File: config.mk
export PLATFORM = ihp-sg13g2
export DESIGN_NAME = mc_riscv_controller
export DESIGN_NICKNAME = d
export VERILOG_FILES = /design/src/rtl/mc_riscv_controller_pkg.sv /design/src/rtl/mc_riscv_controller_alu_decoder.sv /design/src/rtl/mc_riscv_controller.sv
export SDC_FILE = /design/constraint.sdc
export NUM_CORES = 1
export LEC_CHECK = 0
export ABC_AREA = 1
export BUFFER_PORTS_ARGS = -buffer_cell sg13g2_buf_2
export CAP_MARGIN = 0
export CORE_AREA = 20 20 83 86
export DETAILED_ROUTE_END_ITERATION = 12
export DIE_AREA = 0 0 103 106
export PLACE_DENSITY = 0.5
export SYNTH_ARGS = -nofsm -noshare
export SYNTH_HDL_FRONTEND = slang
export SYNTH_SLANG_ARGS = --single-unit
File: constraint.sdc
create_clock -name clk -period 1 [get_ports clk]
set_clock_uncertainty 0.1 [all_clocks]
set_input_delay 0.1 -clock clk [delete_from_list [all_inputs] [get_ports clk]]
set_output_delay 0.1 -clock clk [all_outputs]
set_load 0.05 [all_outputs]
File: src/rtl/mc_riscv_controller_pkg.sv
// Shared encodings for the multicycle RISC-V control unit: FSM states, opcodes,
// ALU operation codes, immediate formats and the per-state control word.
package mc_riscv_controller_pkg;

  localparam logic [3:0] S_FETCH    = 4'd0;
  localparam logic [3:0] S_DECODE   = 4'd1;
  localparam logic [3:0] S_MEMADR   = 4'd2;
  localparam logic [3:0] S_MEMREAD  = 4'd3;
  localparam logic [3:0] S_MEMWB    = 4'd4;
  localparam logic [3:0] S_MEMWRITE = 4'd5;
  localparam logic [3:0] S_EXECUTER = 4'd6;
  localparam logic [3:0] S_EXECUTEI = 4'd7;
  localparam logic [3:0] S_ALUWB    = 4'd8;
  localparam logic [3:0] S_BEQ      = 4'd9;
  localparam logic [3:0] S_JAL      = 4'd10;

  localparam logic [6:0] OP_LW  = 7'b0000011;
  localparam logic [6:0] OP_SW  = 7'b0100011;
  localparam logic [6:0] OP_R   = 7'b0110011;
  localparam logic [6:0] OP_I   = 7'b0010011;
  localparam logic [6:0] OP_BEQ = 7'b1100011;
  localparam logic [6:0] OP_JAL = 7'b1101111;

  localparam logic [1:0] ALUOP_ADD  = 2'b00;
  localparam logic [1:0] ALUOP_SUB  = 2'b01;
  localparam logic [1:0] ALUOP_FUNC = 2'b10;

  localparam logic [2:0] ALU_ADD = 3'b000;
  localparam logic [2:0] ALU_SUB = 3'b001;
  localparam logic [2:0] ALU_AND = 3'b010;
  localparam logic [2:0] ALU_OR  = 3'b011;
  localparam logic [2:0] ALU_SLT = 3'b101;

  localparam logic [1:0] IMM_I = 2'b00;
  localparam logic [1:0] IMM_S = 2'b01;
  localparam logic [1:0] IMM_B = 2'b10;
  localparam logic [1:0] IMM_J = 2'b11;

  typedef struct packed {
    logic       pc_update;
    logic       branch;
    logic       adr_src;
    logic       mem_write;
    logic       ir_write;
    logic       reg_write;
    logic [1:0] result_src;
    logic [1:0] alu_src_a;
    logic [1:0] alu_src_b;
    logic [1:0] alu_op;
  } ctrl_t;

  function automatic logic [1:0] imm_src_of(input logic [6:0] op);
    case (op)
      OP_SW:   return IMM_S;
      OP_BEQ:  return IMM_B;
      OP_JAL:  return IMM_J;
      default: return IMM_I;
    endcase
  endfunction

endpackage

File: src/rtl/mc_riscv_controller_alu_decoder.sv
// Combinational ALU decoder: maps ALUOp plus funct fields to the ALU operation.
module mc_riscv_controller_alu_decoder
  import mc_riscv_controller_pkg::*;
(
  input  logic [1:0] alu_op_i,
  input  logic [2:0] funct3_i,
  input  logic       funct7b5_i,
  input  logic       op5_i,
  output logic [2:0] alu_control_o
);

  always_comb begin
    alu_control_o = ALU_ADD;
    case (alu_op_i)
      ALUOP_SUB:  alu_control_o = ALU_SUB;
      ALUOP_FUNC: begin
        case (funct3_i)
          // op[5] separates R-type sub from addi, whose funct7 bit is immediate data
          3'b000:  alu_control_o = (op5_i & funct7b5_i) ? ALU_SUB : ALU_ADD;
          3'b010:  alu_control_o = ALU_SLT;
          3'b110:  alu_control_o = ALU_OR;
          3'b111:  alu_control_o = ALU_AND;
          default: alu_control_o = ALU_ADD;
        endcase
      end
      default:    alu_control_o = ALU_ADD;
    endcase
  end

endmodule

File: src/rtl/mc_riscv_controller.sv
// Moore FSM sequencing a shared-memory, shared-ALU RISC-V datapath over 2-5 cycles
// per instruction (lw, sw, R/I ALU, beq, jal).
module mc_riscv_controller
  import mc_riscv_controller_pkg::*;
#(
  parameter int STATE_W = 4
) (
  input  logic               clk,
  input  logic               rst,
  input  logic [6:0]         op,
  input  logic [2:0]         funct3,
  input  logic               funct7b5,
  input  logic               zero,
  output logic               PCWrite,
  output logic               AdrSrc,
  output logic               MemWrite,
  output logic               IRWrite,
  output logic [1:0]         ResultSrc,
  output logic [1:0]         ALUSrcA,
  output logic [1:0]         ALUSrcB,
  output logic [1:0]         ImmSrc,
  output logic [2:0]         ALUControl,
  output logic               RegWrite,
  output logic               illegal,
  output logic [STATE_W-1:0] state
);

  logic [STATE_W-1:0] state_q, state_d, cur_s;
  logic               bad_op;
  ctrl_t              ctl;

  // Reset presents FETCH decode immediately, before the state register is loaded
  assign cur_s = rst ? STATE_W'(S_FETCH) : state_q;

  always_comb begin
    state_d = STATE_W'(S_FETCH);
    bad_op  = 1'b0;
    case (cur_s)
      STATE_W'(S_FETCH):  state_d = STATE_W'(S_DECODE);
      STATE_W'(S_DECODE): begin
        case (op)
          OP_LW, OP_SW: state_d = STATE_W'(S_MEMADR);
          OP_R:         state_d = STATE_W'(S_EXECUTER);
          OP_I:         state_d = STATE_W'(S_EXECUTEI);
          OP_BEQ:       state_d = STATE_W'(S_BEQ);
          OP_JAL:       state_d = STATE_W'(S_JAL);
          default: begin
            state_d = STATE_W'(S_FETCH);
            bad_op  = 1'b1;
          end
        endcase
      end
      STATE_W'(S_MEMADR):   state_d = op[5] ? STATE_W'(S_MEMWRITE) : STATE_W'(S_MEMREAD);
      STATE_W'(S_MEMREAD):  state_d = STATE_W'(S_MEMWB);
      STATE_W'(S_EXECUTER),
      STATE_W'(S_EXECUTEI),
      STATE_W'(S_JAL):      state_d = STATE_W'(S_ALUWB);
      default:              state_d = STATE_W'(S_FETCH);
    endcase
  end

  always_ff @(posedge clk) begin
    if (rst) state_q <= STATE_W'(S_FETCH);
    else     state_q <= state_d;
  end

  always_comb begin
    ctl = '0;
    case (cur_s)
      STATE_W'(S_FETCH): begin
        ctl.ir_write   = 1'b1;
        ctl.pc_update  = 1'b1;
        ctl.alu_src_b  = 2'b10;
        ctl.result_src = 2'b10;
      end
      STATE_W'(S_DECODE): begin
        ctl.alu_src_a = 2'b01;
        ctl.alu_src_b = 2'b01;
      end
      STATE_W'(S_MEMADR): begin
        ctl.alu_src_a = 2'b10;
        ctl.alu_src_b = 2'b01;
      end
      STATE_W'(S_MEMREAD):  ctl.adr_src = 1'b1;
      STATE_W'(S_MEMWB): begin
        ctl.result_src = 2'b01;
        ctl.reg_write  = 1'b1;
      end
      STATE_W'(S_MEMWRITE): begin
        ctl.adr_src   = 1'b1;
        ctl.mem_write = 1'b1;
      end
      STATE_W'(S_EXECUTER): begin
        ctl.alu_src_a = 2'b10;
        ctl.alu_op    = ALUOP_FUNC;
      end
      STATE_W'(S_EXECUTEI): begin
        ctl.alu_src_a = 2'b10;
        ctl.alu_src_b = 2'b01;
        ctl.alu_op    = ALUOP_FUNC;
      end
      STATE_W'(S_ALUWB):    ctl.reg_write = 1'b1;
      STATE_W'(S_BEQ): begin
        ctl.alu_src_a = 2'b10;
        ctl.alu_op    = ALUOP_SUB;
        ctl.branch    = 1'b1;
      end
      STATE_W'(S_JAL): begin
        ctl.alu_src_a = 2'b01;
        ctl.alu_src_b = 2'b10;
        ctl.pc_update = 1'b1;
      end
      default: ctl = '0;
    endcase
  end

  mc_riscv_controller_alu_decoder u_alu_dec (
    .alu_op_i      (ctl.alu_op),
    .funct3_i      (funct3),
    .funct7b5_i    (funct7b5),
    .op5_i         (op[5]),
    .alu_control_o (ALUControl)
  );

  // Enables are gated by rst so a reset landing mid-instruction cannot write anything
  assign PCWrite   = ~rst & (ctl.pc_update | (ctl.branch & zero));
  assign MemWrite  = ~rst & ctl.mem_write;
  assign IRWrite   = ~rst & ctl.ir_write;
  assign RegWrite  = ~rst & ctl.reg_write;
  assign illegal   = ~rst & bad_op;
  assign AdrSrc    = ctl.adr_src;
  assign ResultSrc = ctl.result_src;
  assign ALUSrcA   = ctl.alu_src_a;
  assign ALUSrcB   = ctl.alu_src_b;
  assign ImmSrc    = imm_src_of(op);
  assign state     = cur_s;

endmodule

Word level (Yosys, flattened, before mapping). Cells that the tools add are included.

RAM bits: 0. Input bits: 14. Memory bits (read-only): 0. Output and inout bits: 21. Logic and storage cells: 63. Register bits after elaboration: 4. Bits in latches: 0. Memories kept: 0.

Bitwise gates (word level): 9. Reductions and logical operators: 12. Div/mod/pow operators: 0. Mux-type cells: 20. Eq/ne operators: 21. Multiply operators: 0. Shift operators: 0. $add $sub $neg: 0. Order comparisons: 0.

Operators by type and width (count): 4-bit case mux with 5 select lines (2); 4-bit by 3-bit == test with 1-bit output, second input constant (4); 2-bit case mux with 2 select lines (4); 7-bit by 6-bit == test with 1-bit output, second input constant (2); 7-bit == test, second input constant (2); 4-bit == test, second input constant (3); 3-bit case mux with 4 select lines (1); 2-bit OR reduction (6); 1-bit two-way mux (9); 4-bit by 2-bit == test with 1-bit output, second input constant (2); 1-bit bitwise AND (7); 7-bit by 2-bit == test with 1-bit output, second input constant (1); 7-bit by 5-bit == test with 1-bit output, second input constant (1); 3-bit == test, second input constant (2); 2-bit case mux with 3 select lines (1); 3-bit case mux with 2 select lines (1); 3-bit OR reduction (2); 6-bit OR reduction (1); 4-bit by 1-bit == test with 1-bit output, second input constant (1); 4-bit logical NOT (1); 4-bit two-way mux (1); 4-bit OR reduction (1); 3-bit by 2-bit == test with 1-bit output, second input constant (1); 3-bit logical NOT (1); other kinds (5) (5).

Logic depth before layout (Yosys ltp). Gate-level depths: netlist of run 1.

Depth in word-level cells: 6. Mapped depth: 7. Depth with buffers taken out: 7.

Hierarchy. From an unflattened synthesis of run 1, not the netlist that was laid out.

Cells, all modules: 100. Area, all modules: 1012.4 um^2.

By module, submodules not included: mc_riscv_controller (cells each 88, area an instance 910.8 um^2, times used 1, sequential area each 196.0 um^2); mc_riscv_controller_alu_decoder (cells each 12, area an instance 101.6 um^2, times used 1, sequential area each 0.0 um^2).

Least setup slack after synthesis of run 1. No wires, ideal clock.

Path type: register to output. Start point: register state_q[1]. End point: output port PCWrite. Path buffers: 0. Data arrival time: 1344 ps. Setup slack: -544 ps. Required time: 800 ps. Stages on the path, launching flop included: 8. Path through: dfrbpq_1 > inv_1 > nor2_1 > nor2_1 > nand2_1 > nand2_1 > a21oi_1 > nor2_1.

Longest elaborated chain between the ends: 6. Elaborated cells on any way between the ends: 10. Classes of those cells: eq/ne: 2; mux: 3; bitwise: 3; reduce/logical: 2.

RTL lines: start: declaration (line mc_riscv_controller.sv:28) `logic [STATE_W-1:0] state_q, state_d, cur_s;`; start signal: assignment (line mc_riscv_controller.sv:63) `if (rst) state_q <= STATE_W'(S_FETCH);`; start signal: assignment (line mc_riscv_controller.sv:64) `else state_q <= state_d;`; 4-bit two-way mux * (line mc_riscv_controller.sv:33) `assign cur_s = rst ? STATE_W'(S_FETCH) : state_q;`; net state[1] (line mc_riscv_controller.sv:25) `output logic [STATE_W-1:0] state`; 4-bit == test or 4-bit logical NOT (tied branches) (line mc_riscv_controller.sv:69) `case (cur_s)`; 2-bit OR reduction (no source line) or 1-bit two-way mux (tied branches); 1-bit two-way mux or 1-bit bitwise AND (tied branches) (line mc_riscv_controller.sv:69, mc_riscv_controller.sv:126); 1-bit OR * (line mc_riscv_controller.sv:126) `assign PCWrite = ~rst & (ctl.pc_update | (ctl.branch & zero));`; 1-bit bitwise AND * (line mc_riscv_controller.sv:126); end: declaration (line mc_riscv_controller.sv:14) `output logic PCWrite,`.

The timed path passes the listed nets; every way through them passes the cells marked *.

Worst setup path in the final report of run 1.
Start point: register state_q[3]. End point: output port ALUSrcB[0].

Longest elaborated chain between the ends: 4. Elaborated cells on any way between the ends: 9. Classes of those cells: eq/ne: 4; mux: 2; reduce/logical: 3.

RTL lines: 4-bit two-way mux * (line mc_riscv_controller.sv:33); 4-bit by 3-bit == test with 1-bit output, or another cell as far along (line mc_riscv_controller.sv:69); 3-bit OR reduction (no source line) or 2-bit OR reduction (tied branches); 2-bit case mux with 2 select lines * (line mc_riscv_controller.sv:69); end: declaration (line mc_riscv_controller.sv:20) `output logic [1:0] ALUSrcB,`.

Every way passes the cells marked *; elsewhere a longest branch is shown, timed or not.

==> results of run 1 <==
## layout by cell type, fill, tap and decap left out
cell and n:
nor2_1 2, a21o_2 1, nand2_2 10, nand3b_1 1, inv_2 7, dfrbpq_2 3
nand2_1 11, buf_4 3, and2_1 2, nor3_1 2, dfrbpq_1 1, buf_1 25
a21oi_2 3, inv_1 8, inv_8 1, nand2b_1 2, tiehi 4, o21ai_1 5
nor2b_2 2, nor2_2 13, a21oi_1 2, buf_2 32, nor3_2 6, buf_8 15
nand3_1 3, inv_4 2
## layer usage
layer,up-vias,GRT usage [%],share of wire (%)
Metal1,427,-,-
Metal2,333,11.63,58
Metal3,4,6.090,42
Metal4,0,0,0.21
Metal5,-,0,0
## power by group through the flow
stage | Combinational, mW | Sequential (mW) | Clock [mW]
after floorplan | 0.0830 | 0.223 | 0
after global placement | 0.140 | 0.223 | 0
after detailed placement | 0.141 | 0.223 | 0
after CTS | 0.178 | 0.222 | 0.0999
after global routing | 0.206 | 0.222 | 0.109
final | 0.192 | 0.222 | 0.0982
## worst max-delay path, cell delays in order (launching register included)
cell and delay, ns:
dfrbpq_2 0.20, o21ai_1 0.07, buf_2 0.10, nand2_2 0.05, buf_2 0.08, nand3_1 0.13, buf_8 0.13
## cell type report
| type | instances | share of cell area (%) |
|---|---|---|
| sequential | 4 | 10.50 |
| timing repair buffer | 72 | 43.90 |
| inverter | 18 | 7.001 |
| tie | 4 | 1.514 |
| multi-input combinational | 65 | 35.67 |
| clock buffer | 3 | 1.419 |
## per-stage QoR
stage / setup TNS, ns / util [%] / cells
2_1_floorplan: -1.961 / - / 92
3_3_place_gp: -0.7472 / 38.65 / 152
3_5_place_dp: -0.8702 / 38.65 / 152
4_1_cts: -0.9188 / 47.88 / 162
5_1_grt: -2.193 / 50.82 / 166
6_report: -0.8887 / 50.82 / 166
## kinds of logic after synthesis
kind of cell           synth area share [%]
AOI/OAI and AO/OA                     11.80
buffers and inverters                 14.08
DFF                                   22.36
and+or+nand+nor                       50.93
other                                0.8282
## path summary, 6_finish.rpt
path | cells after the start | slack (ns) | start | endpoint
max | 6 | -0.11 | state_q[3] | ALUSrcB[0]
min | 5 | 0.13 | op[5] | state_q[2]
max reg2reg | 8 | 0.01 | state_q[0] | state_q[0]
min reg2reg | 6 | 0.46 | state_q[0] | state_q[2]
## timing repair
| action | in CTS | in global routing |
|---|---|---|
| pin swaps | 11 | 15 |
| resized for setup | 52 | 18 |
| setup endpoints to repair | 18 | 22 |
| setup buffers | 8 | 6 |
| hold buffers | 0 | 0 |
==> impl_results.md, run 1 <==
- CP Capture Type: output port
- Synthesized area: 876.4 µm²
- Comb pwr share: 37.5%
- Final slew viol count: 0
- LEAKAGE: 130.5 nW
- Proportion of layout cells with a drive suffix above 1: 59.04%
- RSZ-0062 raised after global routing: yes
- Via/cell ratio: 4.602
- Total power per unit cell area: 267.3 nW/µm²
- Post-synth top area share: 22.36%
- Metal3 Wirelength: 1390 µm
- Violated checks: setup timing
- IO buf count: 34
- Sw Share: 28.22%
- Row cnt: 16
- Worst path arrival time: 0.91 ns
- Die Area: 10920 µm²
- Initial DRT Pass Iterations: 4
- Net switching power: 0.1447 mW
- Die Height: 106 µm
- Post-Syn Instances: 89
- CTS Sinks: 4
- Largest net degree at the start of global routing: 6
- Reg power frac: 43.3%
- Multi-input combinational cell area: 684.0 µm²
- Post-synth top area cell: dfrbpq_1
- Area grow syn2layout: 118.8%
- Number of flip-flops in the largest register: 4
- Slew margin rel.: 92.14%
- Worst Tran Pin Value: 0.1970 ns
- Reg with most FFs: state_q
- Yosys Warn Count: 1
- Die Wd: 103 µm
- Count of final hold-check violations: 0
- Core footprint: 3774 µm²
- Drt wl/cell: 20.08 µm
- I/O pin cnt: 35
- Fill count: 251
- Worst-path clk slew: 0.03 ns
- Min Tclk post-route: 1.107 ns
- Post-route DRC violation count: 0
- Synth top cells by count: nand2_1 (19), inv_1 (17), nor2_1 (13)
- Peak supply drop: 0.002219 V
- Hold crit path type: input pin to flip-flop
- Finish-stage setup viols: 14
- Flops & latches, synth: 4
- Global Route Usage Sum: 4.219%
- Via Count: 764
- Final GP Congestion: 0.5514
- CTS H-tree lvls: 1
- Cell internal pwr: 0.3679 mW
- Final nets: 182
- Initial Utilization: 23.22%
- DP HPWL: 2579 µm
- CTS Buf Count: 3
- Yosys cell types: 19
- CP Launch Type: flip-flop
- Post-placement setup slack: -0.1138 ns
- Diode count: 0
- Gr ovfl total: 0
- MaxCap Viol Count: 0
- Largest regs: state_q (4)
- Period utilization: 110.7%
- Clk pwr share: 19.1%
- Cell chosen for the clock root: buf_2
- Final worst slack: -0.1068 ns
- Area post-placement: 1459 µm²
- Maximum clock rate: 0.9035 GHz
- Crit path required time: 0.80 ns
- Post-route design area: 1918 µm²
- DRT iter0 DRCs: 36
- Worst-Skew Late Latency: 0.14 ns
- ANT nets after route: 0
- Metal2 wire length: 1934 µm
- Crit path max fanout: 5
- Number of global-route vias before repair: 770
- Synth Flop Type: dfrbpq_1
- Area contributors post-synth: dfrbpq_1 (22%), nand2_1 (16%), nor2_1 (11%)
- Final WL: 3333 µm
- DR WL Metal4: 7 µm
- Worst hold slack: 0.1276 ns
- Syn avg cell area: 9.847 µm²
- N_taps: 0
- CTS tree: built
- Max-fanout violation count: 0
- Register area: 201.4 µm²
- First-pass GRT wire length: 4917 µm
- Antenna violations before repair: 0
- Worst-case clock buffer depth: 2
- Crit Path Class: flip-flop to output port
- Design Power: 0.5127 mW
- Status: complete, but fails checks
- Most frequent cell after synthesis: nand2_1
- Register area share after synthesis: 22.36%
No activity file was read; power rests on OpenSTA's default activity.
==> run 2, diff against run 1 <==
==> constraint.sdc (replaced) <==
create_clock -name clk -period 1 [get_ports clk]
set_clock_uncertainty 0.1 [all_clocks]
set_input_delay 0.2 -clock clk [delete_from_list [all_inputs] [get_ports clk]]
set_output_delay 0.2 -clock clk [all_outputs]
set_load 0.05 [all_outputs]
==> run 2 against run 1 <==
Against the previous run:
- the flow still finishes with violations (setup timing)
- sequential power about the same
- routed wire length up 14%
- worst setup slack worse by 0.14 ns
- fmax down 11%
- largest cell class unchanged
- total power up 13%
- critical endpoint is now RegWrite
- utilization up 13 points
==> impl_results.md, run 2 (synthesis gave the netlist of run 1 again) <==
- Worst hold slack: 0.1972 ns (was 0.1276 ns)
- DRT iter0 DRCs: 72 (was 36)
- Count of final hold-check violations: 0 (unchanged)
- Multi-input combinational cell area: 720.3 µm² (was 684.0 µm²)
- N_taps: 0 (unchanged)
- Metal3 Usage GRT: 6.419% (was 6.090%)
- Min Tclk post-route: 1.247 ns (was 1.107 ns)
- ANT nets after route: 0 (unchanged)
- Worst-path clk slew: 0.03 ns (about the same)
- Crit-path leading delay family: buffers and inverters (unchanged)
- Worst path arrival time: 0.95 ns (was 0.91 ns)
- Critical-path top delay cell: dfrbpq_2 (unchanged)
- Largest net degree at the start of global routing: 9 (was 6)
- Period utilization: 124.7% (was 110.7%)
- Register area: 201.4 µm² (unchanged)
- Diode count: 0 (unchanged)
- Final WL: 3814 µm (was 3333 µm)
- Reg with most FFs: state_q (unchanged)
- CTS H-tree lvls: 1 (unchanged)
- Final setup TNS: -3.381 ns (was -0.8887 ns)
- Initial Utilization: 23.22% (unchanged)
- Status: complete, but fails checks (unchanged)
- CTS Buf Count: 3 (unchanged)
- Final GP Congestion: 0.5367 (was 0.5514)
- First-pass GRT wire length: 5601 µm (was 4917 µm)
- Via/cell ratio: 4.653 (was 4.602)
- Number of flip-flops in the largest register: 4 (unchanged)
- Most frequent cells in the layout: buf_1 (44), buf_8 (26), buf_2 (24), nand2_2 (17), nor2_2 (12) (was buf_2 (32), buf_1 (25), buf_8 (15), nor2_2 (13), nand2_1 (11))
- Drt wl/cell: 20.07 µm (was 20.08 µm)
- Metal2 usage: 13.33% (was 11.63%)
- Final nets: 206 (was 182)
- Cell chosen for the clock root: buf_2 (unchanged)
- Crit path required time: 0.70 ns (was 0.80 ns)
- Global Route Usage Sum: 4.711% (was 4.219%)
- CTS Sinks: 4 (unchanged)
- Crit path max fanout: 3 (was 5)
- Worst-Skew Late Latency: 0.14 ns (about the same)
- Hold crit path type: input pin to flip-flop (unchanged)
- Worst Path Buf+Inv: 5 (was 3)
- LEAKAGE: 113.8 nW (was 130.5 nW)
- IO buf count: 34 (unchanged)
- Final slew viol count: 0 (unchanged)
- Crit path cell chain: inv_2, nor2_2, buf_1, buf_2, nand2_2, buf_8, a21oi_2, buf_8 (was o21ai_1, buf_2, nand2_2, buf_2, nand3_1, buf_8)
- Max-fanout violation count: 0 (unchanged)
- Worst Tran Pin Value: 0.1911 ns (was 0.1970 ns)
- Slew margin rel.: 92.38% (was 92.14%)
- Die Area: 10920 µm² (unchanged)
- # placed instances: 162 (was 152)
- Maximum clock rate: 0.8022 GHz (was 0.9035 GHz)
- RSZ-0062 raised after global routing: yes (unchanged)
- MaxCap Viol Count: 0 (unchanged)
- Post-route DRC violation count: 0 (unchanged)
- Die Wd: 103 µm (unchanged)
- Fill count: 215 (was 251)
- Crit Path Class: flip-flop to output port (unchanged)
- Largest regs: state_q (4) (unchanged)
- Via Count: 884 (was 764)
- CP Capture Type: output port (unchanged)
- Total power per unit cell area: 240.8 nW/µm² (was 267.3 nW/µm²)
- Area grow syn2layout: 173.5% (was 118.8%)
- Row cnt: 16 (unchanged)
- Die Height: 106 µm (unchanged)
- Finish-stage setup viols: 22 (was 14)
- Largest incremental delay on the critical path: 0.19 ns (was 0.20 ns)
- Peak supply drop: 0.004748 V (was 0.002219 V)
- Violated checks: setup timing (unchanged)
- Proportion of layout cells with a drive suffix above 1: 60.53% (was 59.04%)
- Number of global-route vias before repair: 904 (was 770)
- CTS tree: built (unchanged)
- Grt Metal4 use: 0.1839% (was 0%)
- Antenna violations before repair: 0 (unchanged)
- Layout Utilization: 63.51% (was 50.82%)
- Worst-case clock buffer depth: 2 (unchanged)
- CP Launch Type: flip-flop (unchanged)
- Design Power: 0.5771 mW (was 0.5127 mW)
- I/O pin cnt: 35 (unchanged)
- Final worst slack: -0.2465 ns (was -0.1068 ns)
- Initial DRT Pass Iterations: 4 (unchanged)
- GR peak layer: Metal2 (unchanged)
- Gr ovfl total: 0 (unchanged)
- DP HPWL: 2541 µm (was 2579 µm)
- Most used cell, CP: buf_8 (was buf_2)
- Most common cell after layout, fill and taps aside: buf_1 (was buf_2)
- Core footprint: 3774 µm² (unchanged)
- Layout Cells excl Fill: 190 (was 166)
-- run 2: cell types whose count changed in the layout (fill, tap and decap cells not counted), moves of 2 or more --
cell,delta
buf_1,+19
buf_8,+11
buf_2,-8
nand2_1,-7
nand2_2,+7
inv_1,-3
buf_16,+2
inv_8,+2
-- run 2: area by class of cell --
type | count | share of cell area, %
tie | 4 | 1.211
sequential | 4 | 8.403
inverter | 18 | 6.737
multi-input combinational | 65 | 30.05
timing repair buffer | 96 | 52.46
clock buffer | 3 | 1.136
-- run 2: repair_timing --
| action | CTS | global route |
|---|---|---|
| gates resized for setup | 70 | 36 |
| setup buffers | 25 | 10 |
| pin swaps | 18 | 20 |
| hold buffers | 0 | 0 |
| endpoints found under the setup margin | 23 | 25 |
-- run 2: metal layers --
layer	part of all wire, %	up-vias	wire length [µm]
Metal2	62	395	2382
Metal4	1.4	0	53
Metal5	0	-	0
Metal1	-	476	-
Metal3	36	13	1378
-- run 2: worst paths after layout --
check | startpoint | to | slack [ns] | depth (start not counted)
max | state_q[2] | RegWrite | -0.25 | 8
min | op[5] | state_q[1] | 0.20 | 3
max reg2reg | state_q[2] | state_q[0] | -0.06 | 9
min reg2reg | state_q[1] | state_q[1] | 0.42 | 5
-- run 2: worst register-to-register path, stage by stage (launching register included) --
cell and delay, ns:
dfrbpq_2 0.19, buf_2 0.08, nor3_2 0.10, buf_1 0.10
nand2_2 0.06, buf_2 0.09, buf_2 0.07, nand3_1 0.04
nand2_1 0.05, nor2_1 0.05
-- run 2: per-stage QoR --
| stage | worst slack, ns | area (µm²) |
|---|---|---|
| after detailed placement | -0.2549 | 1553 |
| after CTS | -0.2236 | 2183 |
| final | -0.2465 | 2397 |
| after floorplan | -0.5121 | 1011 |
| after global routing | -0.3467 | 2397 |
| after global placement | -0.2262 | 1553 |
-- run 2: power by group --
group / internal (mW) / switching [mW]
sequential: 0.222 / 0.00207
clock: 0.0584 / 0.0392
combinational: 0.136 / 0.119
total: 0.416 / 0.161
==> run 3, diff against run 2 <==
SKIP_CTS_REPAIR_TIMING = 1   (was not set)
==> run 3 against run 2 <==
Against the previous run:
- the run still ends with setup timing unresolved
- first-iteration DRC count decreased by 60%
- critical path depth is 1 lower
- sequential power about the same
- fmax is 1.5% higher
- sequential cell count unchanged
- global-route usage shrank 0.99 points
- total power decreased by 6.9%
- largest cell class unchanged
==> impl_results.md, run 3 (synthesis gave the netlist of run 1 again) <==
- Status: complete, but fails checks (unchanged)
- Violated checks: setup timing (unchanged)
- CTS Sinks: 4 (unchanged)
- Crit path required time: 0.70 ns (about the same)
- Peak supply drop: 0.009438 V (was 0.004748 V)
- R2R Path Start: state_q[0] (was state_q[2])
- Count of final hold-check violations: 0 (unchanged)
- Number of global-route vias before repair: 749 (was 904)
- Period utilization: 122.9% (was 124.7%)
- Worst-path clk slew: 0.03 ns (about the same)
- Register area: 201.4 µm² (unchanged)
- LEAKAGE: 127.4 nW (was 113.8 nW)
- Worst-case clock buffer depth: 2 (unchanged)
- CP Launch Type: flip-flop (unchanged)
- Gr ovfl total: 0 (unchanged)
- IO buf count: 34 (unchanged)
- Cell internal pwr: 0.3873 mW (was 0.4163 mW)
- CTS H-tree lvls: 1 (unchanged)
- Final slew viol count: 0 (unchanged)
- N_taps: 0 (unchanged)
- Drt wl/cell: 19.26 µm (was 20.07 µm)
- ANT nets after route: 0 (unchanged)
- Min-delay src: op[5] (unchanged)
- Die Wd: 103 µm (unchanged)
- Crit Path Class: flip-flop to output port (unchanged)
- Hold EP: state_q[1] (unchanged)
- Maximum clock rate: 0.8139 GHz (was 0.8022 GHz)
- Reg power frac: 41.5% (was 38.8%)
- Post-route DRC violation count: 0 (unchanged)
- Slew margin rel.: 93.08% (was 92.38%)
- Core footprint: 3774 µm² (unchanged)
- Die Area: 10920 µm² (unchanged)
- MaxCap Viol Count: 0 (unchanged)
- Final nets: 186 (was 206)
- I/O pin cnt: 35 (unchanged)
- Crit path max fanout: 3 (unchanged)
- Max-fanout violation count: 0 (unchanged)
- CP Capture Type: output port (unchanged)
- Final GP Congestion: 0.5367 (unchanged)
- Via Count: 810 (was 884)
- Hold crit path type: input pin to flip-flop (unchanged)
- Cell chosen for the clock root: buf_2 (unchanged)
- Total power per unit cell area: 257.3 nW/µm² (was 240.8 nW/µm²)
- Die Height: 106 µm (unchanged)
- Most common cell after layout, fill and taps aside: buf_1 (unchanged)
- Min Tclk post-route: 1.229 ns (was 1.247 ns)
- Fill count: 226 (was 215)
- Global Route Usage Sum: 3.718% (was 4.711%)
- Worst path arrival time: 0.93 ns (was 0.95 ns)
- Largest net degree at the start of global routing: 9 (unchanged)
- Number of flip-flops in the largest register: 4 (unchanged)
- Reg2reg end: state_q[0] (unchanged)
- Worst hold stages: 3 (unchanged)
- Initial DRT Pass Iterations: 4 (unchanged)
- Finish-stage setup viols: 19 (was 22)
- Comb pwr share: 40.2% (was 44.3%)
- Clk pwr share: 18.3% (was 16.9%)
- R2R Setup Slk: -0.04 ns (was -0.06 ns)
- CTS Buf Count: 3 (unchanged)
- Layout Cells excl Fill: 170 (was 190)
- Sw Share: 27.91% (was 27.84%)
- Worst-Skew Late Latency: 0.14 ns (about the same)
- DRT iter0 DRCs: 29 (was 72)
- Final worst slack: -0.2286 ns (was -0.2465 ns)
- Diode count: 0 (unchanged)
- RSZ-0062 raised after global routing: yes (unchanged)
- Reg with most FFs: state_q (unchanged)
- FF-to-FF path depth: 8 (was 9)
- CTS tree: built (unchanged)
- Via/cell ratio: 4.765 (was 4.653)
- First-pass GRT wire length: 4428 µm (was 5601 µm)
- Net switching power: 0.1500 mW (was 0.1607 mW)
- Initial Utilization: 23.22% (unchanged)
- Worst Tran Pin Value: 0.1736 ns (was 0.1911 ns)
- Multi-input combinational cell area: 694.9 µm² (was 720.3 µm²)
- DP HPWL: 2541 µm (unchanged)
- Area grow syn2layout: 138.3% (was 173.5%)
- Most frequent cells in the layout: buf_1 (29), buf_2 (24), buf_8 (16), nand2_2 (12), nor2_2 (11) (was buf_1 (44), buf_8 (26), buf_2 (24), nand2_2 (17), nor2_2 (12))
- Final WL: 3274 µm (was 3814 µm)
- Design Power: 0.5374 mW (was 0.5771 mW)
- Largest regs: state_q (4) (unchanged)
- Antenna violations before repair: 0 (unchanged)
- Row cnt: 16 (unchanged)
- # placed instances: 162 (unchanged)
- Proportion of layout cells with a drive suffix above 1: 59.41% (was 60.53%)
[run 3: critical path: stages, from the launching register on]
cell	delay, ns
dfrbpq_2	0.20
inv_2	0.03
nor2_2	0.05
nand3_1	0.13
inv_2	0.06
nand2_2	0.07
o21ai_1	0.10
buf_4	0.15
[run 3: metal layers]
layer   GRT usage, %  up-vias  routed length (µm)
Metal2         9.839      362                1906
Metal3         5.662       14                1331
Metal1             -      434                   -
Metal5             0        -                   0
Metal4             0        0                  36
[run 3: stage by stage]
step | setup TNS [ns] | hold slack [ns] | util (%) | setup slack [ns] | cell area, µm²
finish | -3.030 | 0.2016 | 55.34 | -0.2286 | 2088
global route | -4.637 | 0.2117 | 55.34 | -0.3433 | 2088
CTS | -4.626 | 0.2115 | 41.88 | -0.3090 | 1580
detailed placement | -3.785 | 0.3540 | 41.15 | -0.2549 | 1553
global placement | -3.526 | 0.3585 | 41.15 | -0.2262 | 1553
floorplan | -4.134 | 0.1815 | - | -0.5121 | 1011
[run 3: area by class of cell]
cell class	instances	area share (%)
clock buffer	3	1.303
multi-input combinational	65	33.28
inverter	18	7.211
timing repair buffer	76	47.18
tie	4	1.390
sequential	4	9.644
[run 3: power by group through the flow]
| stage | combinational [mW] | sequential (mW) | clock, mW |
|---|---|---|---|
| finish | 0.216 | 0.223 | 0.0983 |
| global route | 0.228 | 0.223 | 0.114 |
| CTS | 0.149 | 0.221 | 0.0999 |
| detailed placement | 0.149 | 0.223 | 0 |
| global placement | 0.148 | 0.223 | 0 |
| floorplan | 0.0888 | 0.223 | 0 |
[run 3: how the worst max path moves through the flow]
stage,slack [ns],cells past startpoint,to,from
after floorplan,-0.51,6,ALUControl[0],rst
after global placement,-0.23,7,IRWrite,rst
after detailed placement,-0.25,7,PCWrite,rst
after CTS,-0.31,7,PCWrite,state_q[3]
after global routing,-0.34,7,ALUControl[0],state_q[2]
final,-0.23,7,ALUControl[0],state_q[2]
